===== config.mk =====
export PLATFORM = asap7
export DESIGN_NAME = writeback_data_pipe
export DESIGN_NICKNAME = d
export VERILOG_FILES = /design/src/rtl/writeback_data_pipe.sv
export SDC_FILE = /design/constraint.sdc
export NUM_CORES = 1
export LEC_CHECK = 0
export BUFFER_PORTS_ARGS = -buffer_cell BUFx2_ASAP7_75t_R
export CAP_MARGIN = 20
export CORE_AREA = 1 1 14.6 16.1
export CORNER = WC
export DETAILED_ROUTE_END_ITERATION = 8
export DIE_AREA = 0 0 15.6 17.1
export PLACE_DENSITY = 0.7
export SYNTH_ARGS = -nofsm -noshare
export SYNTH_HDL_FRONTEND = slang
export SYNTH_SLANG_ARGS = --single-unit

===== constraint.sdc =====
# times in ps, capacitances in fF
create_clock -name clock -period 1050 [get_ports clock]
set_input_delay 157.5 -clock clock [delete_from_list [all_inputs] [get_ports clock]]
set_output_delay 157.5 -clock clock [all_outputs]
set_load 5 [all_outputs]

===== src/rtl/writeback_data_pipe.sv =====
// Write-back data selector and register-file write pipeline.
// Picks one of N_SRC results, carries it with its destination through STAGES registers, and forwards youngest-first.
module writeback_data_pipe #(
    parameter int DATA_W = 32,
    parameter int N_SRC  = 8,
    parameter int SEL_W  = 3,
    parameter int STAGES = 1,
    parameter int ADDR_W = 5
) (
    input  logic                      clock,
    input  logic                      reset_n,
    input  logic [N_SRC*DATA_W-1:0]   src_data,
    input  logic [SEL_W-1:0]          sel,
    input  logic                      in_valid,
    input  logic [ADDR_W-1:0]         in_dest,
    input  logic                      stall,
    input  logic                      flush,
    input  logic                      err_clr,
    input  logic [ADDR_W-1:0]         fwd_addr,
    output logic                      out_valid,
    output logic [DATA_W-1:0]         out_data,
    output logic [ADDR_W-1:0]         out_dest,
    output logic                      out_we,
    output logic                      fwd_hit,
    output logic [DATA_W-1:0]         fwd_data,
    output logic                      sel_err
);

    localparam logic [SEL_W:0] N_SRC_L = (SEL_W+1)'(N_SRC);

    logic              sel_ok;
    logic              advance;
    logic [DATA_W-1:0] sel_data;

    logic [STAGES-1:0] stg_valid;
    logic [DATA_W-1:0] stg_data [STAGES];
    logic [ADDR_W-1:0] stg_dest [STAGES];

    assign sel_ok  = ({1'b0, sel} < N_SRC_L);
    assign advance = !flush && !stall;

    // An out-of-range select matches no source, so the captured data is 0.
    always_comb begin
        sel_data = '0;
        for (int k = 0; k < N_SRC; k++) begin
            if (sel == SEL_W'(k)) sel_data = src_data[k*DATA_W +: DATA_W];
        end
    end

    always_ff @(posedge clock or negedge reset_n) begin
        if (!reset_n) begin
            stg_valid <= '0;
            for (int i = 0; i < STAGES; i++) begin
                stg_data[i] <= '0;
                stg_dest[i] <= '0;
            end
        end else if (flush) begin
            stg_valid <= '0;
        end else if (!stall) begin
            for (int i = STAGES - 1; i > 0; i--) begin
                stg_valid[i] <= stg_valid[i-1];
                stg_data[i]  <= stg_data[i-1];
                stg_dest[i]  <= stg_dest[i-1];
            end
            stg_valid[0] <= in_valid && sel_ok;
            stg_data[0]  <= sel_data;
            stg_dest[0]  <= in_dest;
        end
    end

    // A new bad select outranks a simultaneous clear.
    always_ff @(posedge clock or negedge reset_n) begin
        if (!reset_n) begin
            sel_err <= 1'b0;
        end else if (advance && in_valid && !sel_ok) begin
            sel_err <= 1'b1;
        end else if (err_clr) begin
            sel_err <= 1'b0;
        end
    end

    assign out_valid = stg_valid[STAGES-1];
    assign out_data  = stg_data[STAGES-1];
    assign out_dest  = stg_dest[STAGES-1];
    assign out_we    = out_valid && (out_dest != '0);

    // Scan oldest to youngest so the youngest hit overwrites.
    always_comb begin
        fwd_hit  = 1'b0;
        fwd_data = '0;
        for (int i = STAGES - 1; i >= 0; i--) begin
            if (stg_valid[i] && (stg_dest[i] == fwd_addr) && (fwd_addr != '0)) begin
                fwd_hit  = 1'b1;
                fwd_data = stg_data[i];
            end
        end
    end

endmodule

==> results of run 1 <==
==> area by class of cell <==
cell class,count,area (µm²),share of cell area
multi-input cells,337,38.45,0.4438
flip-flops and latches,38,14.41,0.1663
tie cells,39,1.706,0.01969
inverters,43,1.939,0.02238
repair buffers,356,25.97,0.2997
clock buffers,8,0.9623,0.01111
well taps,110,3.208,0.03702
==> metrics by stage <==
stage	cells	setup slack (ps)	instance area [µm²]	power, mW	hold slack [ps]
final	931	327.5	86.63	0.1306	61.61
after floorplan	506	485.7	61.05	0.08330	129.3
after global routing	931	311.1	86.63	0.1354	56.49
after global placement	923	369.4	85.67	0.1072	118.0
after CTS	931	326.1	86.63	0.1317	59.28
after detailed placement	923	367.7	85.67	0.1075	117.7
==> critical path: stages, from the launching register on <==
cell and delay, ps:
DFFASRHQNx1 115, AND5x1 59, OR4x1 60, OR4x1 65
BUFx2 98, NOR2x2 24, BUFx2 50
==> Yosys cell counts, drive strengths merged <==
cell and number:
AND2 75, BUF 49, AO21 48, INV 43
AO22 40, AO221 39, DFFASRHQN 38, NOR2 37
AO32 25, OA21 21, OR4 14, OA22 12
AO222 10, AND3 6, XNOR2 5, AND4 1
AND5 1, NAND2 1, OR2 1, OR3 1
TIEHI 1, TIELO 1
==> kinds of logic after synthesis <==
kind of cell / count (synthesis) / share of synthesized area
other: 2 / 0.001472
xor gates and xnor gates: 5 / 0.01398
and+or+nand+nor: 137 / 0.2343
DFF: 38 / 0.2424
buffers and inverters: 92 / 0.1092
AOI/OAI and AO/OA: 195 / 0.3987
==> power groups by stage <==
stage	clock (mW)	combinational (mW)	sequential [mW]
after floorplan	0	0.0416	0.0417
after global placement	0	0.0650	0.0422
after detailed placement	0	0.0652	0.0423
after CTS	0.0248	0.0654	0.0415
after global routing	0.0257	0.0678	0.0419
final	0.0240	0.0651	0.0415
==> sequential cells by signal (all words and copies together) (netlist names) <==
signal,flops
out_data,32
out_dest,5
out_valid,1
==> per-layer routing <==
metal	vias up	global-route usage
M1	2416	-
M2	3316	0.2208
M3	560	0.1934
M4	211	0.03781
M5	0	0.06502
M6	0	0
M7	-	0
==> worst paths after layout <==
path                                          startpoint                       end  slack, ps  depth (start not counted)
worst min register to register  out_data[31]$_DFFE_PN0P_  out_data[31]$_DFFE_PN0P_        117                          2
worst max register to register     out_valid$_DFFE_PN0P_     out_valid$_DFFE_PN0P_        824                          4
worst min-delay path                             reset_n     out_valid$_DFFE_PN0P_         62                          1
min in group clock                                 flush     out_valid$_DFFE_PN0P_         91                          2
worst max-delay path             out_dest[3]$_DFFE_PN0P_               fwd_data[8]        327                          6
max in group asynchronous                        reset_n  out_data[28]$_DFFE_PN0P_        828                          2
==> impl_metrics.toml, run 1 <==
[die]
core.rowCount = 55
dieHeight_um = 17.10
floorplan.die_area_um2 = 266.8
io-pin-count = 348
floorplan.die.width_um = 15.60
coreArea_um2 = 201.3
initial_core_util = 0.2953

[clocking]
cts.htree.levels = 2
postCtsSetupBuffers = 0
insertion_delay_ps = 79
cts-root-to-sink-buffers = 2
master_cell_of_the_clock_root_buffer = "BUFx4"
cts-buffers-inserted = 5
cts_tree = "built"
clkSinkCount = 38
cts_resized = 0
holdBufCountCts = 0
clock_transition_at_the_registers_of_the_reported_paths_ps = 35

[power]
pwr-share-seq = 0.318
power_frac_clock = 0.184
power_leakage_nw = 956.5
switchingPower_mw = 0.04849
netSwitchingFraction = 0.3712
comb_power_share = 0.498
peakVddDrop_v = 0.0006784
pwr_density_cell_nw_per_um2 = 1508
power.internal_mw = 0.08120

[worst_setup_path]
crit_required_ps = 893
worst_setup_path_end_kind = "output pin"
crit_arrival_ps = 565
timing.critical_path.fanout_max = 14
start_kind = "flip-flop"
worst-setup-path-type = "flip-flop to output pin"

[detailed_routing]
drt_first_iter_violations = 189
avgRoutedWirePerCell_um = 2.584
wl_mm = 2.406
wl_m4_um = 304
vias = 6503
drt-pass1-iter-count = 4
maxUsedRoutingLayer = "M5"
post-route-drc-count = 0
wl_m2_um = 815
viasPerCell = 6.985
ant_nets = 0
m3_wl_mm = 1.046

[yosys]
mappedNetlistArea_um2 = 59.43
postSynthAreaPerCell_um2 = 0.1267
synth_area_leaders = "DFFASRHQNx1, AND2x2, AO221x1"
area_share_of_the_largest_cell_type_after_synthesis = 0.2424
synth_cell_types = 30
flop_and_latch_count_out_of_synthesis = 38
synth_top_cell_by_area = "DFFASRHQNx1"
synth.yosys.warnings = 1
part_of_the_yosys_area_used_for_sequential_elements = 0.2424
synthCells = 469

[sta]
fin_crit_sh = 0.6881
hold_viol = 0
setup_viol_count_final = 0
totalNegativeSetupSlack_ps = 0
maxSlewHeadroom = 0.1854
min_period_ps = 722.6
timing.final.max_slew_violations = 0
unrepaired_setup_endpoints_after_global_routing = "no"
timing.clock.skew_ps = 0
worst_slew_pin_tran_ps = 260.7
max_clock_freq_mhz = 1384

[finish]
fill_cells = 1107
layout.nets = 1095
final_common_cell = "BUFx2"
finalCoreUtilization = 0.4304
mostFrequentLayoutCells = "BUFx2, AND2x2, AO21x1"
final_layout_size_suffix_gt1_frac = 0.6309
flow.area_growth_from_synthesis_pct = 45.78
antennaDiodeCount = 0

[grt]
grt_pass1_wl_mm = 3.493
maximum_number_of_pins_on_one_net_before_global_route_repair = 45
groute.usage.overall = 0.1045
globalRoute.totalOverflow = 0
first_global_vias = 6313

[worst_hold_path]
min-delay-path-class = "input pin to async pin"

[placed_design]
final_weighted_congestion_in_routability_driven_placement = 0.5795
detailed_place_hpwl_mm = 1.937
port_buffers = 345

[outcome]
outcome = "completed"

[job]
drv.max_cap_violation_count = 0
(Power assumes the default switching activity.)
==> run 2, diff against run 1 <==
--- a/config.mk
+++ b/config.mk
@@ -11,7 +11,7 @@
 export CORNER = WC
 export DETAILED_ROUTE_END_ITERATION = 8
 export DIE_AREA = 0 0 15.6 17.1
-export PLACE_DENSITY = 0.7
+export PLACE_DENSITY = 0.73
 export SYNTH_ARGS = -nofsm -noshare
 export SYNTH_HDL_FRONTEND = slang
 export SYNTH_SLANG_ARGS = --single-unit
==> constraint.sdc (replaced) <==
# times in ps, capacitances in fF
create_clock -name clock -period 620 [get_ports clock]
set_input_delay 93 -clock clock [delete_from_list [all_inputs] [get_ports clock]]
set_output_delay 93 -clock clock [all_outputs]
set_load 5 [all_outputs]
==> run 2 against run 1 <==
Largest cell class unchanged; largest power group unchanged; critical endpoint is now fwd_data[11]; first-iteration DRC count increased by 6.9%; total power increased by 69%; sequential share of layout area decreased by 0.097 points.
==> impl_metrics.toml, run 2 (synthesized netlist as in run 1, its figures left out) <==
[sta]
maxSlewHeadroom = 0.3142
min_period_ps = 605.8
hold_viol = 0
fin_crit_sh = 0.9770
timing.clock.skew_ps = 0
unrepaired_setup_endpoints_after_global_routing = "no"
setup_viol_count_final = 0
max_clock_freq_mhz = 1651
timing.final.max_slew_violations = 0
worst_slew_pin_tran_ps = 219.5
totalNegativeSetupSlack_ps = 0

[detailed_routing]
ant_nets = 0
viasPerCell = 7.056
post-route-drc-count = 0
wl_mm = 2.386
drt-pass1-iter-count = 4
drt_first_iter_violations = 202
vias = 6562
avgRoutedWirePerCell_um = 2.566

[finish]
flow.area_growth_from_synthesis_pct = 46.64
antennaDiodeCount = 0
largest_register_ff_count = 32
finalCoreUtilization = 0.4330
layout.nets = 1094
ff_latch_area_um2 = 14.41
mostFrequentLayoutCells = "BUFx2, AND2x2, AO21x1"
multi_input_comb_area_um2 = 38.45
fill_cells = 1044
final_common_cell = "BUFx2"
final_layout_size_suffix_gt1_frac = 0.6305

[placed_design]
final_weighted_congestion_in_routability_driven_placement = 0.5838
detailed_place_hpwl_mm = 1.993
port_buffers = 345

[worst_setup_path]
crit_required_ps = 527
timing.critical_path.fanout_max = 33
critical_path.most_common_cell = "OR4x1"
worst_setup_path_end_kind = "output pin"
path_cells = "AND5x1 > OR4x1 > OR4x1 > BUFx16f > NOR2x2 > BUFx2"
worst-setup-path-type = "flip-flop to output pin"
crit_arrival_ps = 513
start_kind = "flip-flop"
worst_path_largest_cell_delay_ps = 111
cpMaxStageDelayCell = "DFFASRHQNx1"

[power]
power.internal_mw = 0.1377
comb_power_share = 0.499
pwr_density_cell_nw_per_um2 = 2537
pwr-share-seq = 0.319
power_leakage_nw = 981.1
power_frac_clock = 0.183
switchingPower_mw = 0.08244
netSwitchingFraction = 0.3729
peakVddDrop_v = 0.0008651

[die]
dieHeight_um = 17.10
io-pin-count = 348
core.rowCount = 55
floorplan.die.width_um = 15.60
floorplan.die_area_um2 = 266.8
coreArea_um2 = 201.3
initial_core_util = 0.2953

[grt]
groute.usage.overall = 0.1039
maximum_number_of_pins_on_one_net_before_global_route_repair = 48
first_global_vias = 6224
grt_pass1_wl_mm = 3.488
globalRoute.totalOverflow = 0

[clocking]
cts.htree.levels = 2
holdBufCountCts = 0
master_cell_of_the_clock_root_buffer = "BUFx4"
clkSinkCount = 38
cts_tree = "built"
cts-buffers-inserted = 5
cts-root-to-sink-buffers = 2
insertion_delay_ps = 80
clock_transition_at_the_registers_of_the_reported_paths_ps = 36
postCtsSetupBuffers = 0

[job]
drv.max_cap_violation_count = 0

[outcome]
outcome = "completed"

[worst_hold_path]
min-delay-path-class = "input pin to async pin"
[run 2: cell count changes in the layout (fill, tap and decap cells not counted), sizes merged]
cell,change
BUF,-1
[run 2: power by group through the flow]
stage,sequential (mW),clock (mW),combinational [mW]
global route,0.0711,0.0429,0.115
floorplan,0.0705,0,0.0701
detailed placement,0.0718,0,0.110
CTS,0.0705,0.0415,0.110
finish,0.0704,0.0404,0.110
global placement,0.0719,0,0.110
[run 2: cell type report]
class,count,share of cell area
clock buffers,8,0.01104
inverters,43,0.02225
multi-input cells,337,0.4412
flip-flops and latches,38,0.1653
well taps,110,0.03681
tie cells,39,0.01958
repair buffers,355,0.3038
[run 2: layer usage]
| layer | part of all wire | GRT usage | wire length, µm |
|---|---|---|---|
| M2 | 0.34 | 0.2273 | 821 |
| M3 | 0.40 | 0.1723 | 943 |
| M4 | 0.15 | 0.04929 | 354 |
| M5 | 0.11 | 0.07101 | 267 |
| M6 | 0 | 0 | 0 |
| M7 | 0 | 0 | 0 |
[run 2: what timing repair did]
| item | CTS | global route |
|---|---|---|
| gates resized for setup | 2 | 12 |
| pin swaps | 0 | 1 |
| setup endpoints to repair | 33 | 28 |
[run 2: worst paths after layout]
| check | startpoint | endpoint | slack [ps] | depth (start not counted) |
|---|---|---|---|---|
| max | out_dest[3]$_DFFE_PN0P_ | fwd_data[11] | 14 | 6 |
| min | reset_n | out_data[16]$_DFFE_PN0P_ | 25 | 1 |
| max reg2reg | out_valid$_DFFE_PN0P_ | out_valid$_DFFE_PN0P_ | 391 | 4 |
| min reg2reg | out_data[31]$_DFFE_PN0P_ | out_data[31]$_DFFE_PN0P_ | 119 | 2 |
| max in group asynchronous | reset_n | out_data[6]$_DFFE_PN0P_ | 448 | 2 |
| min in group clock | flush | out_valid$_DFFE_PN0P_ | 27 | 2 |
[run 2: stage by stage]
step | cells | area, µm² | setup slack (ps) | power [mW] | hold slack, ps
floorplan | 506 | 61.05 | 150.4 | 0.1406 | 64.75
global placement | 922 | 85.86 | 87.06 | 0.1814 | 116.7
detailed placement | 922 | 85.86 | 81.05 | 0.1820 | 117.6
CTS | 930 | 86.88 | 1.107 | 0.2225 | 24.99
global route | 930 | 87.14 | 0.4273 | 0.2292 | 23.57
finish | 930 | 87.14 | 14.24 | 0.2211 | 25.48
[run 2: worst max-delay path, delay by kind of cell, from the launching register on]
| kind | cells | cell delay [ps] |
|---|---|---|
| and+or+nand+nor | 4 | 208 |
| DFF | 1 | 111 |
| buffers and inverters | 2 | 103 |
